===== src/rtl/pwm_cfg_ctrl_if.sv =====
// Frame handshake between the SPI peripheral (master) and the PWM config controller (slave).
interface pwm_cfg_ctrl_if;
  logic        frm_valid;
  logic        frm_ready;
  logic [15:0] frm_data;

  modport master (output frm_valid, output frm_data, input frm_ready);
  modport slave  (input frm_valid, input frm_data, output frm_ready);
endinterface


===== src/rtl/pwm_cfg_ctrl.sv =====
// PWM configuration controller: validates SPI write frames into a shadow bank and
// commits the shadow to the active bank at period_end or after a bounded wait.
module pwm_cfg_ctrl #(
  parameter int unsigned COMMIT_TIMEOUT = 255,
  parameter int unsigned ERR_W          = 4
) (
  input  logic               clk,
  input  logic               rst,
  pwm_cfg_ctrl_if.slave      frm,
  input  logic               period_end,
  output logic [15:0]        en_out,
  output logic [15:0]        en_pwm,
  output logic [7:0]         duty,
  output logic               pending,
  output logic [ERR_W-1:0]   err_cnt
);

  localparam int unsigned TMR_W    = $clog2(COMMIT_TIMEOUT + 1);
  localparam int unsigned NUM_REGS = 5;

  typedef enum logic [1:0] {IDLE, CHECK, WRITE} state_t;

  state_t                       state;
  logic [15:0]                  frame_q;
  logic [NUM_REGS-1:0][7:0]     shadow_q;
  logic [NUM_REGS-1:0][7:0]     active_q;
  logic [TMR_W-1:0]             timer_q;
  logic                         write_c;
  logic                         commit_c;
  logic                         frame_ok_c;

  assign write_c    = (state == WRITE);
  assign commit_c   = pending && (period_end || (timer_q == TMR_W'(COMMIT_TIMEOUT)));
  assign frame_ok_c = frame_q[15] && (frame_q[14:8] <= 7'h04);

  // Outputs come straight from the active bank registers.
  assign en_out = {active_q[1], active_q[0]};
  assign en_pwm = {active_q[3], active_q[2]};
  assign duty   = active_q[4];

  always_ff @(posedge clk or posedge rst) begin
    if (rst) begin
      state         <= IDLE;
      frm.frm_ready <= 1'b0;
      frame_q       <= '0;
      shadow_q      <= '0;
      active_q      <= '0;
      pending       <= 1'b0;
      timer_q       <= '0;
      err_cnt       <= '0;
    end else begin
      case (state)
        IDLE: begin
          frm.frm_ready <= 1'b1;
          if (frm.frm_valid && frm.frm_ready) begin
            frame_q       <= frm.frm_data;
            frm.frm_ready <= 1'b0;
            state         <= CHECK;
          end
        end
        CHECK: begin
          if (frame_ok_c) begin
            state <= WRITE;
          end else begin
            if (err_cnt != '1) err_cnt <= err_cnt + ERR_W'(1);
            frm.frm_ready <= 1'b1;
            state         <= IDLE;
          end
        end
        WRITE: begin
          shadow_q[frame_q[10:8]] <= frame_q[7:0];
          frm.frm_ready           <= 1'b1;
          state                   <= IDLE;
        end
        default: begin
          frm.frm_ready <= 1'b0;
          state         <= IDLE;
        end
      endcase

      // A commit copies the pre-write shadow; a coincident write keeps pending set.
      if (commit_c) active_q <= shadow_q;
      pending <= write_c || (pending && !commit_c);

      // Timer only runs while a pending update waits; further writes never restart it.
      if (!pending || commit_c) begin
        timer_q <= '0;
      end else if (timer_q != TMR_W'(COMMIT_TIMEOUT)) begin
        timer_q <= timer_q + TMR_W'(1);
      end
    end
  end

endmodule


===== src/flat_wrapper.sv =====
// flat-port wrapper written by rule: the top's interface ports become plain ports
module pwm_cfg_ctrl_flat 
#(
  parameter int unsigned COMMIT_TIMEOUT = 255,
  parameter int unsigned ERR_W          = 4
)
  (clk, rst, period_end, en_out, en_pwm, duty, pending, err_cnt, frm_frm_valid, frm_frm_data, frm_frm_ready);
  pwm_cfg_ctrl_if frm_i ();
  input  logic clk;
  input  logic rst;
  input  logic period_end;
  output logic [15:0] en_out;
  output logic [15:0] en_pwm;
  output logic [7:0] duty;
  output logic pending;
  output logic [ERR_W-1:0] err_cnt;
  input wire logic [$bits(frm_i.frm_valid)-1:0] frm_frm_valid;
  input wire logic [$bits(frm_i.frm_data)-1:0] frm_frm_data;
  output wire logic [$bits(frm_i.frm_ready)-1:0] frm_frm_ready;
  assign frm_i.frm_valid = frm_frm_valid;
  assign frm_i.frm_data = frm_frm_data;
  assign frm_frm_ready = frm_i.frm_ready;
  pwm_cfg_ctrl #(.COMMIT_TIMEOUT(COMMIT_TIMEOUT), .ERR_W(ERR_W)) u_core (.clk(clk), .rst(rst), .frm(frm_i), .period_end(period_end), .en_out(en_out), .en_pwm(en_pwm), .duty(duty), .pending(pending), .err_cnt(err_cnt));
endmodule

===== config.mk =====
export PLATFORM = ihp-sg13g2
export DESIGN_NAME = pwm_cfg_ctrl_flat
export DESIGN_NICKNAME = d
export VERILOG_FILES = /design/src/rtl/pwm_cfg_ctrl_if.sv /design/src/rtl/pwm_cfg_ctrl.sv /design/src/flat_wrapper.sv
export SDC_FILE = /design/constraint.sdc
export NUM_CORES = 1
export LEC_CHECK = 0
export BUFFER_PORTS_ARGS = -buffer_cell sg13g2_buf_2
export CORE_MARGIN = 24
export CORE_UTILIZATION = 35
export CTS_CLUSTER_DIAMETER = 100
export DETAILED_ROUTE_END_ITERATION = 10
export GPL_TIMING_DRIVEN = 1
export MAX_ROUTING_LAYER = Metal4
export REMOVE_ABC_BUFFERS = 1
export SETUP_SLACK_MARGIN = 0.02
export SYNTH_ARGS = -nofsm -noshare
export SYNTH_HDL_FRONTEND = slang
export SYNTH_SLANG_ARGS = --single-unit
export TNS_END_PERCENT = 50

===== constraint.sdc =====
create_clock -name clk -period 4.5 [get_ports clk]
set_clock_uncertainty 0.15 [all_clocks]
set_input_delay 0.225 -clock clk [delete_from_list [all_inputs] [get_ports clk]]
set_output_delay 0.225 -clock clk [all_outputs]
set_load 0.02 [all_outputs]

# --- Word-level counts from Yosys, hierarchy flattened ---
# Index checks and enable logic that the tools add are counted.
totals:
  latchBits: 0
  in_bits: 20
  mem_bits_rw: 0
  register_bits: 112
  rom_bits: 0
  n_memories: 0
  wordCells: 54
  output_inout_bits: 46
classes:
  reduce_logical: 14
  bitwise: 1
  mul: 0
  n_eq_ne: 7
  n_mux: 11
  magnitude_cmp: 3
  n_addsub: 2
  shifts: 0
  div_mod_pow: 0
ops:
  columns: ["operator", "count"]
  rows:
  - ["bitwise mux 40 bit", 1]
  - ["demux 8 bit (select 3 bit)", 1]
  - ["2-to-1 mux 8 bit", 3]
  - ["adder 8 x 1 -> 8 bit (second input constant)", 1]
  - ["== test 8 bit (second input constant)", 1]
  - ["!= test 8 bit (second input constant)", 1]
  - ["less-or-equal comparator 7 x 3 -> 1 bit (second input constant)", 1]
  - ["logical AND 1 bit", 5]
  - ["adder 4 x 1 -> 4 bit (second input constant)", 1]
  - ["< comparator 3 x 4 -> 1 bit (second input constant)", 1]
  - ["2-to-1 mux 2 bit", 2]
  - ["!= test 4 bit (second input constant)", 1]
  - ["one-hot mux 2 bit (2 select lines)", 1]
  - ["greater-or-equal comparator 3 x 1 -> 1 bit (second input constant)", 1]
  - ["logical OR 1 bit", 3]
  - ["one-hot mux 1 bit (3 select lines)", 1]
  - ["AND reduction 3 bit", 1]
  - ["== test 2 x 1 -> 1 bit (second input constant)", 1]
  - ["== test 2 bit (second input constant)", 1]
  - ["zero test 1 bit", 2]
  - ["zero test 2 bit", 1]
  - ["2-to-1 mux 1 bit", 2]
  - ["!= test 2 x 1 -> 1 bit (second input constant)", 1]
  - ["!= test 2 bit (second input constant)", 1]
  - ["other kinds (3)", 3]

# --- Logic depth before layout (Yosys ltp) ---
# Gate-level depths: netlist of the first run.
depth:
  ltp_word: 6
  depth_mapped: 6
  depth_no_buf: 4

# --- Worst setup path before layout of the first run ---
# Ideal clock, no wire load.
synth_timing:
  path_kind: "register -> register"
  start: "register u_core.timer_q[0]"
  end: "register u_core.active_q, in the netlist u_core.duty[0]"
  period_less_slack_ns: 1.171
  setup_time_ns: 0.119
  t_required_ns: 4.231
  slack_ns: 3.329
  arrival_ns: 0.902
  stages_incl_launch_ff: 7
  path_buffers: 2
  cell_sequence: "dfrbpq_1 > and4_2 > and2_2 > o21ai_1 > buf_4 > buf_8 > mux2_1"
synth_via:
  elab_chain_cells: 3
synth_rtl:
  columns: ["item", "line_no", "rtl"]
  rows:
  - ["from (decl)", "pwm_cfg_ctrl.sv:27", "logic [TMR_W-1:0] timer_q;"]
  - ["from (signal assigned)", "pwm_cfg_ctrl.sv:89", "timer_q <= timer_q + TMR_W'(1);"]
  - ["== test 8 bit", "pwm_cfg_ctrl.sv:33", "assign commit_c = pending && (period_end || (timer_q == TMR_W'(COMMIT_TIMEOUT)));"]
  - ["logical OR 1 bit", "pwm_cfg_ctrl.sv:33", null]
  - ["logical AND 1 bit", "pwm_cfg_ctrl.sv:33", null]
  - ["to (signal assigned)", "pwm_cfg_ctrl.sv:82", "if (commit_c) active_q <= shadow_q;"]
  - ["to (decl)", "pwm_cfg_ctrl.sv:26", "logic [NUM_REGS-1:0][7:0] active_q;"]
# Every way passes these cells.
# A chain may end at the register's enable or synchronous reset.

# --- Worst setup path in the final report of the first run ---
layout_timing:
  start: "register u_core.timer_q[0]"
  end: "register u_core.active_q, in the netlist u_core.duty[4]"
# The elaborated chain is that of the path after synthesis.

==> results of run 1 <==
## tightest hold or removal path, cell delays in order
cell and delay [ns]:
buf_2 0.06, nand2b_1 0.11, nor2_1 0.05
## per-layer routing
metal	track usage, %	vias up	part of all wire [%]
Metal5	-	-	0
Metal3	7.66	11	47
Metal2	10.6	1053	52
Metal4	0	0	0.63
Metal1	-	1314	-
## state kept, by name (all words and copies together), names as in the netlist
name                  cells
u_core.duty               8
u_core.en_out            16
u_core.en_pwm            16
u_core.err_cnt            4
u_core.frame_q           16
u_core.frm.frm_ready      1
u_core.pending            1
u_core.shadow_q          40
u_core.state              2
u_core.timer_q            8
## layout make-up
cell class	count	area, µm²
Timing Repair Buffer	107	1040
Fill cell	1240	12600
Inverter	5	27.2
Multi-Input combinational cell	153	2350
Sequential cell	112	5490
Clock buffer	17	749
## worst max-delay path by stage
stage	from	to	slack [ns]	depth (start not counted)
after floorplan	u_core.timer_q[0]	u_core.duty[0]	1.97	4
after global placement	u_core.timer_q[0]	u_core.en_out[12]	2.60	8
after detailed placement	u_core.timer_q[0]	u_core.duty[4]	2.55	8
after CTS	u_core.timer_q[0]	u_core.duty[4]	2.53	8
after global routing	u_core.timer_q[0]	u_core.en_pwm[12]	2.38	8
final	u_core.timer_q[0]	u_core.duty[4]	2.55	8
## timing repair
item,in CTS,in global routing
hold buffers,16,0
setup buffers,0,0
hold endpoints to repair,16,0
## logic make-up (layout without fill, tap and decap cells)
| group | Yosys count | after routing |
|---|---|---|
| AO/OA/AOI/OAI | 10 | 10 |
| XOR/XNOR | 7 | 7 |
| buffers and inverters | 14 | 129 |
| flip-flops | 112 | 112 |
| multiplexers | 97 | 97 |
| AND/OR/NAND/NOR | 39 | 39 |
## synthesized netlist by cell type (3+ instances only)
library cell and instances:
nand2b_1 4, mux2_1 97, nor2_1 5, dfrbpq_1 112
nand3_1 6, buf_8 4, o21ai_1 7, a21oi_1 3
nand2_1 6, nor3_1 4, inv_1 5, xor2_1 5
buf_2 3
## metrics by stage
stage          power, mW  setup WS, ns  cell area [µm²]
6_report            2.47          2.55             9650
4_1_cts             2.49          2.53             9650
3_5_place_dp        1.69          2.55             8640
3_3_place_gp        1.68          2.60             8640
2_1_floorplan       1.63          1.97             7870
5_1_grt             2.55          2.38             9650
## power by group through the flow
| stage | combinational (mW) | clock [mW] | sequential, mW |
|---|---|---|---|
| floorplan | 0.0892 | 0 | 1.54 |
| global route | 0.165 | 0.840 | 1.54 |
| detailed placement | 0.142 | 0 | 1.54 |
| global placement | 0.139 | 0 | 1.54 |
| CTS | 0.152 | 0.807 | 1.53 |
| finish | 0.149 | 0.794 | 1.53 |
==> results.json, run 1 <==
{
  "metal2_length_um": 6600,
  "cts_tree": "done",
  "synth_comb_area_leader": "multiplexers",
  "violations": "fanout limit",
  "peakVddDrop_mv": 1.66,
  "num_rows": 39,
  "min_period_over_period_pct": 43.4,
  "yosys.area.top_type_share_pct": 68.5,
  "cellPowerDensity_mw_per_mm2": 256,
  "grt_max_degree": 17,
  "r2r_end": "u_core.duty[4]",
  "syn-instance-count": 279,
  "die_y_um": 199,
  "reg2reg_depth": 8,
  "dieWidth_um": 199,
  "critPathCaptureType": "flop",
  "worst_hold_slack_ns": 0.0423,
  "p_leak_nw": 865,
  "avgSynthCellArea_um2": 28.7,
  "numCtsBuffers": 17,
  "wl_metal3_um": 5940,
  "h-tree-depth": 4,
  "crit_slowest_cell": "buf_1",
  "worstSetupPathType": "reg -> reg",
  "clockBufferDepth": 2,
  "worstMarginPinSlew_ns": 0.654,
  "max_stage_delay_ns": 0.22,
  "yosys_warnings": 1,
  "crit_required_ns": 4.53,
  "netlist_area_mm2": 0.00801,
  "finalNonFillerCells": 394,
  "hpwl_um": 9580,
  "place_inst": 361,
  "port_buffers": 65,
  "synth_xor_area_share_pct": 1.27,
  "dominantRegCellSynth": "dfrbpq_1",
  "routedWlPerCell_um": 32.0,
  "drt-initial-drc-count": 79,
  "viasPerCell": 6.04,
  "fin_crit_ns": 1.95,
  "cap_violations": 0,
  "wl_metal4_um": 79,
  "firstDrtPassIters": 4,
  "gp_congestion": 0.649,
  "worst-r2r-setup-slack_ns": 2.55,
  "crit_family": "buffers and inverters",
  "crit_top_cell": "buf_1",
  "final_common_cell": "dfrbpq_1",
  "num-nets-final": 416,
  "p_int_mw": 2.09,
  "synth-simple-area-share_pct": 4.98,
  "seq_area_frac_synth_pct": 68.5,
  "vias": 2378,
  "core_mm2": 0.0223,
  "grt_pass1_wl_um": 19500,
  "switchingPower_uw": 384,
  "layout_common_cells": "dfrbpq_1 (112), mux2_1 (97), buf_2 (65)",
  "status": "finished, violations left",
  "synth-compound-area-share_pct": 1.13,
  "cts_sinks": 112,
  "tns_ns": 0,
  "synth_cell_type_count": 26,
  "routed_wl_um": 12600,
  "root_buffer": "buf_8",
  "path_buf_inv": 4,
  "hold_violations": 0,
  "synth-seq-cells": 112,
  "synthMuxAreaShare_pct": 22.0,
  "synth_top_area_cell": "dfrbpq_1",
  "diodes": 0,
  "drv_slew": 0,
  "pwr-share-seq_pct": 61.9,
  "cts.repair.resized": 0,
  "cp_data_arrival_time_ns": 1.98,
  "fin_util_pct": 43.3,
  "setup_viol": 0,
  "fmax_mhz": 512,
  "critPathLaunchType": "flop",
  "grtUsageTotal_pct": 6.22,
  "nWellTaps": 0,
  "hold_depth": 3,
  "fanout_violations": 1,
  "initial_core_util_pct": 35.9,
  "rsz0062_at_grt": "no",
  "r2r-start": "u_core.timer_q[0]",
  "ant_nets": 0,
  "holdPathEnd": "u_core.timer_q[4]",
  "clkTransAtPathRegs_ns": 0.03,
  "pin_count": 66,
  "grt_pass1_vias": 2735,
  "drive_above_1_share_pct": 22.6,
  "dieArea_mm2": 0.0397,
  "detail_route.drc_violations": 0,
  "min-delay-path-class": "in -> reg",
  "synthTopCellsByArea": "dfrbpq_1 (69%), mux2_1 (22%), buf_8 (1.2%)",
  "switching_share_pct": 15.5,
  "antenna_found_initial": 0,
  "path_cells": "and4_2, and2_2, o21ai_1, buf_1, buf_1, buf_1, buf_1, mux2_1",
  "clkLatencyLatePin_ns": 0.29,
  "p_clk_share_pct": 32.1,
  "area_delta_synth_final_pct": 20.5,
  "hp-start": "period_end",
  "cp_max_fo": 8,
  "slew_headroom_pct": 73.9,
  "pwr-share-comb_pct": 6.0,
  "gr-total-overflow": 0
}
Note: power is estimated with default switching activity, not from simulation.
==> run 2: changes to the inputs <==
ABC_AREA = 1   (was default)
clock period = 2 ns   (was 4.5 ns; I/O delays follow)
==> results.json, run 2 <==
{
  "drt-initial-drc-count": 87,
  "cts_sinks": 112,
  "netlist_area_mm2": 0.00818,
  "rsz0062_at_grt": "no",
  "fin_crit_ns": 1.59,
  "clkLatencyLatePin_ns": 0.29,
  "cp_data_arrival_time_ns": 1.62,
  "syn-instance-count": 443,
  "h-tree-depth": 4,
  "finalNonFillerCells": 573,
  "ant_nets": 0,
  "core_mm2": 0.0225,
  "synth.most_common_cell": "nand2_1",
  "crit_slowest_cell": "dfrbpq_1",
  "firstDrtPassIters": 4,
  "cap_violations": 0,
  "area_delta_synth_final_pct": 22.5,
  "worstSetupPathType": "reg -> reg",
  "violations": "fanout limit",
  "hpwl_um": 11500,
  "min-delay-path-class": "in -> async",
  "drive_above_1_share_pct": 15.5,
  "num-nets-final": 595,
  "synth-seq-cells": 112,
  "avgSynthCellArea_um2": 18.5,
  "dominantRegCellSynth": "dfrbpq_1",
  "yosys_warnings": 1,
  "routedWlPerCell_um": 25.8,
  "r2r_end": "u_core.en_out[15]",
  "slew_headroom_pct": 83.6,
  "pin_count": 66,
  "largest_reg_flops": 40,
  "detail_route.drc_violations": 0,
  "layout_common_cells": "nand2_1 (120), dfrbpq_1 (112), buf_2 (68)",
  "diodes": 0,
  "place_inst": 538,
  "synthTopCellsByArea": "dfrbpq_1 (67%), nand2_1 (11%), nand3_1 (5.3%)",
  "numCtsBuffers": 17,
  "reg2reg_depth": 8,
  "root_buffer": "buf_8",
  "seq_area_frac_synth_pct": 67.1,
  "cts_tree": "done",
  "grt_pass1_vias": 3515,
  "fanout_violations": 1,
  "cp_max_fo": 8,
  "top_register": "u_core.shadow_q",
  "final_common_cell": "nand2_1",
  "routed_wl_um": 14800,
  "drv_slew": 0,
  "nWellTaps": 0,
  "cellPowerDensity_mw_per_mm2": 541,
  "hold_violations": 0,
  "clockBufferDepth": 2,
  "p_leak_nw": 838,
  "initial_core_util_pct": 36.4,
  "peakVddDrop_mv": 4.32,
  "total_power_mw": 5.42,
  "max_stage_delay_ns": 0.21,
  "synth_cell_type_count": 18,
  "viasPerCell": 5.77,
  "setup_viol": 0,
  "dieWidth_um": 201,
  "vias": 3308,
  "fmax_mhz": 627,
  "dieArea_mm2": 0.0404,
  "num_rows": 39,
  "antenna_found_initial": 0,
  "worst-r2r-setup-slack_ns": 0.41,
  "yosys.area.top_type_share_pct": 67.1,
  "path_buf_inv": 2,
  "synth_top_area_cell": "dfrbpq_1",
  "clkTransAtPathRegs_ns": 0.03,
  "grtUsageTotal_pct": 7.05,
  "status": "finished, violations left",
  "die_y_um": 201,
  "crit_required_ns": 2.02,
  "path_cells": "nand3_1, nor3_2, nand4_1, nand2_2, buf_1, buf_1, nand3_1, nand2_1",
  "port_buffers": 65,
  "crit_family": "simple AND/OR/NAND/NOR gates",
  "worstMarginPinSlew_ns": 0.411,
  "synth_common_cells": "nand2_1 (120), dfrbpq_1 (112), nand3_1 (48), o21ai_1 (34), nor2_1 (33)",
  "grt_pass1_wl_um": 23300,
  "r2r-start": "u_core.timer_q[0]",
  "critPathCaptureType": "flop",
  "grt_max_degree": 17,
  "gp_congestion": 0.618,
  "gr-total-overflow": 0,
  "min_period_over_period_pct": 79.7,
  "critPathLaunchType": "flop"
}
## run 2: cell count changes after synthesis, moves of 3 or more
cell and delta:
nand3_1 +42, xor2_1 -3, nand2_1 +114, buf_8 -4, mux2_1 -92, o21ai_1 +27
nor2_1 +28, buf_1 +16, a21oi_1 +18, inv_1 +20, buf_2 +5
## run 2: metal layers
layer	track usage, %	share of wire [%]	vias up	routed length [µm]
Metal2	12.9	56	1499	8230
Metal3	7.96	44	19	6450
Metal1	-	-	1790	-
Metal4	0.0665	0.72	0	106
Metal5	-	0	-	0
## run 2: what timing repair did
item	in CTS	in global routing
resized for setup	0	0
hold buffers	18	0
setup buffers	0	0
endpoints found under the hold margin	21	0
## run 2: power by group
part | total (mW) | switching, mW | internal [mW]
clock network | 1.79 | 0.596 | 1.20
registers | 3.30 | 0.0613 | 3.24
logic | 0.331 | 0.200 | 0.131
## run 2: kinds of logic (layout without fill, tap and decap cells)
family | after synthesis | in the layout | share of synthesized area, %
AND/OR/NAND/NOR | 217 | 217 | 21.0
flip-flops | 112 | 112 | 67.1
AO/OA/AOI/OAI | 55 | 55 | 6.10
buffers and inverters | 50 | 180 | 4.06
multiplexers | 5 | 5 | 1.11
XOR/XNOR | 4 | 4 | 0.710
## run 2: through the flow
| step | hold WS (ns) | cell area (µm²) | setup TNS [ns] | setup slack [ns] | utilization, % |
|---|---|---|---|---|---|
| after global placement | 0.118 | 8980 | 0 | 0.507 | 39.9 |
| after global routing | 0.0904 | 10000 | 0 | 0.210 | 44.5 |
| after detailed placement | 0.129 | 8980 | 0 | 0.410 | 39.9 |
| after floorplan | 0.0641 | 7990 | -42.54 | -0.380 | - |
| after CTS | 0.0699 | 10000 | 0 | 0.388 | 44.5 |
| final | 0.0793 | 10000 | 0 | 0.405 | 44.5 |
## run 2: worst min-delay path, stage by stage
cell and delay [ns]:
buf_2 0.06, inv_1 0.08, buf_2 0.16
## run 2: how the worst max path moves through the flow
stage | startpoint | endpoint | slack, ns | depth (start not counted)
2_1_floorplan | rst | u_core.duty[0] | -0.38 | 1
3_3_place_gp | u_core.timer_q[0] | u_core.en_pwm[14] | 0.51 | 8
3_5_place_dp | u_core.timer_q[0] | u_core.en_pwm[8] | 0.41 | 8
4_1_cts | u_core.timer_q[0] | u_core.en_pwm[8] | 0.39 | 8
5_1_grt | u_core.timer_q[0] | u_core.en_pwm[8] | 0.21 | 8
6_report | u_core.timer_q[0] | u_core.en_out[15] | 0.41 | 8
## run 2: cell type report
class	instances	area (µm²)
Fill cell	1342	12500
Sequential cell	112	5490
Multi-Input combinational cell	281	2360
Timing Repair Buffer	138	1290
Clock buffer	17	749
Inverter	25	136
==> run 3: changes to the inputs <==
clock period = 1.28 ns   (was 2 ns; I/O delays follow)
==> results.json, run 3 (synthesis results as in run 2) <==
{
  "die_y_um": 201,
  "num_rows": 39,
  "drive_above_1_share_pct": 26.9,
  "fin_crit_ns": 1.28,
  "setup_viol": 1,
  "core_mm2": 0.0225,
  "vias": 3364,
  "hold_violations": 0,
  "cp_max_fo": 7,
  "drv_slew": 0,
  "tns_ns": -0.00100,
  "cts_sinks": 112,
  "violations": "fanout limit, setup timing",
  "grt_max_degree": 17,
  "numCtsBuffers": 17,
  "status": "finished, violations left",
  "setup_slack_ns": -0.00100,
  "hpwl_um": 11600,
  "grt_pass1_vias": 3566,
  "top_layer_used": "Metal4",
  "diodes": 0,
  "wl_metal3_um": 6280,
  "antenna_found_initial": 0,
  "clkLatencyLatePin_ns": 0.30,
  "pin_count": 66,
  "ant_nets": 0,
  "cts_tree": "done",
  "clockBufferDepth": 2,
  "cp_data_arrival_time_ns": 1.31,
  "worst_hold_slack_ns": 0.0502,
  "rsz0062_at_grt": "yes",
  "cellPowerDensity_mw_per_mm2": 795,
  "grt_pass1_wl_um": 23700,
  "final_common_cell": "dfrbpq_1",
  "worstSetupPathType": "reg -> reg",
  "critPathCaptureType": "flop",
  "gr-total-overflow": 0,
  "routedWlPerCell_um": 25.5,
  "grtUsageTotal_pct": 7.19,
  "fanout_violations": 1,
  "fmax_mhz": 781,
  "metal2_length_um": 8700,
  "root_buffer": "buf_8",
  "fin_util_pct": 47.7,
  "min-delay-path-class": "in -> async",
  "total_power_mw": 8.53,
  "drt-initial-drc-count": 79,
  "wl_metal4_um": 146,
  "detail_route.drc_violations": 0,
  "slew_headroom_pct": 88.6,
  "place_ws_ns": -0.00544,
  "h-tree-depth": 4,
  "peakVddDrop_mv": 8.99,
  "initial_core_util_pct": 36.4,
  "area_delta_synth_final_pct": 31.1,
  "port_buffers": 65,
  "firstDrtPassIters": 4,
  "layout_common_cells": "dfrbpq_1 (109), nand2_1 (91), buf_2 (79)",
  "viasPerCell": 5.66,
  "largest_reg_flops": 40,
  "dieArea_mm2": 0.0404,
  "dieWidth_um": 201,
  "min_period_over_period_pct": 100,
  "routed_wl_um": 15100,
  "nWellTaps": 0,
  "num-nets-final": 616,
  "critPathLaunchType": "flop",
  "crit_required_ns": 1.31,
  "gp_congestion": 0.602,
  "top_register": "u_core.shadow_q",
  "worstMarginPinSlew_ns": 0.287,
  "p_leak_nw": 813,
  "clkTransAtPathRegs_ns": 0.03,
  "cap_violations": 0
}
[run 3: area by class of cell]
type | instances | area (µm²)
Fill cell | 1283 | 11800
Sequential cell | 112 | 5490
Multi-Input combinational cell | 281 | 2470
Timing Repair Buffer | 159 | 1880
Clock buffer | 17 | 749
Inverter | 25 | 136
[run 3: path summary, 6_finish.rpt]
path	slack (ns)	startpoint	endpoint	cells after the start
min in group clk	0.13	u_core.en_pwm[5]	u_core.en_pwm[5]	2
hold reg to reg	0.13	u_core.en_pwm[5]	u_core.en_pwm[5]	2
max in group asynchronous	0.64	rst	u_core.duty[3]	4
setup / recovery	-0.001	u_core.timer_q[2]	u_core.duty[2]	9
setup reg to reg	-0.001	u_core.timer_q[2]	u_core.duty[2]	9
hold / removal	0.05	rst	u_core.err_cnt[2]	2
[run 3: through the flow]
step	cells	instance area [µm²]
4_1_cts	592	10400
5_1_grt	594	10700
6_report	594	10700
3_3_place_gp	552	9310
3_5_place_dp	552	9310
2_1_floorplan	418	7990
[run 3: power by group]
group	switching (mW)	internal, mW
sequential	0.0970	5.06
combinational	0.320	0.254
clock	0.928	1.87
[run 3: repair_timing]
| action | 4_1_cts | 5_1_grt |
|---|---|---|
| endpoints found under the setup margin | 37 | 71 |
| setup buffers | 3 | 2 |
| hold buffers | 20 | 0 |
| resized for setup | 5 | 53 |
| pin swaps | 2 | 4 |
| hold endpoints to repair | 24 | 0 |
[run 3: metal layers]
metal | track usage (%) | vias up
Metal1 | - | 1841
Metal2 | 13.3 | 1499
Metal3 | 8.00 | 24
Metal4 | 0 | 0
Metal5 | - | -
[run 3: critical path, stage by stage (launching register included)]
cell,delay (ns)
dfrbpq_2,0.19
nand3_1,0.11
nor3_2,0.10
nand4_1,0.16
nand2_2,0.10
nand2_2,0.07
buf_8,0.11
buf_8,0.08
nand2_1,0.04
nand2_1,0.05
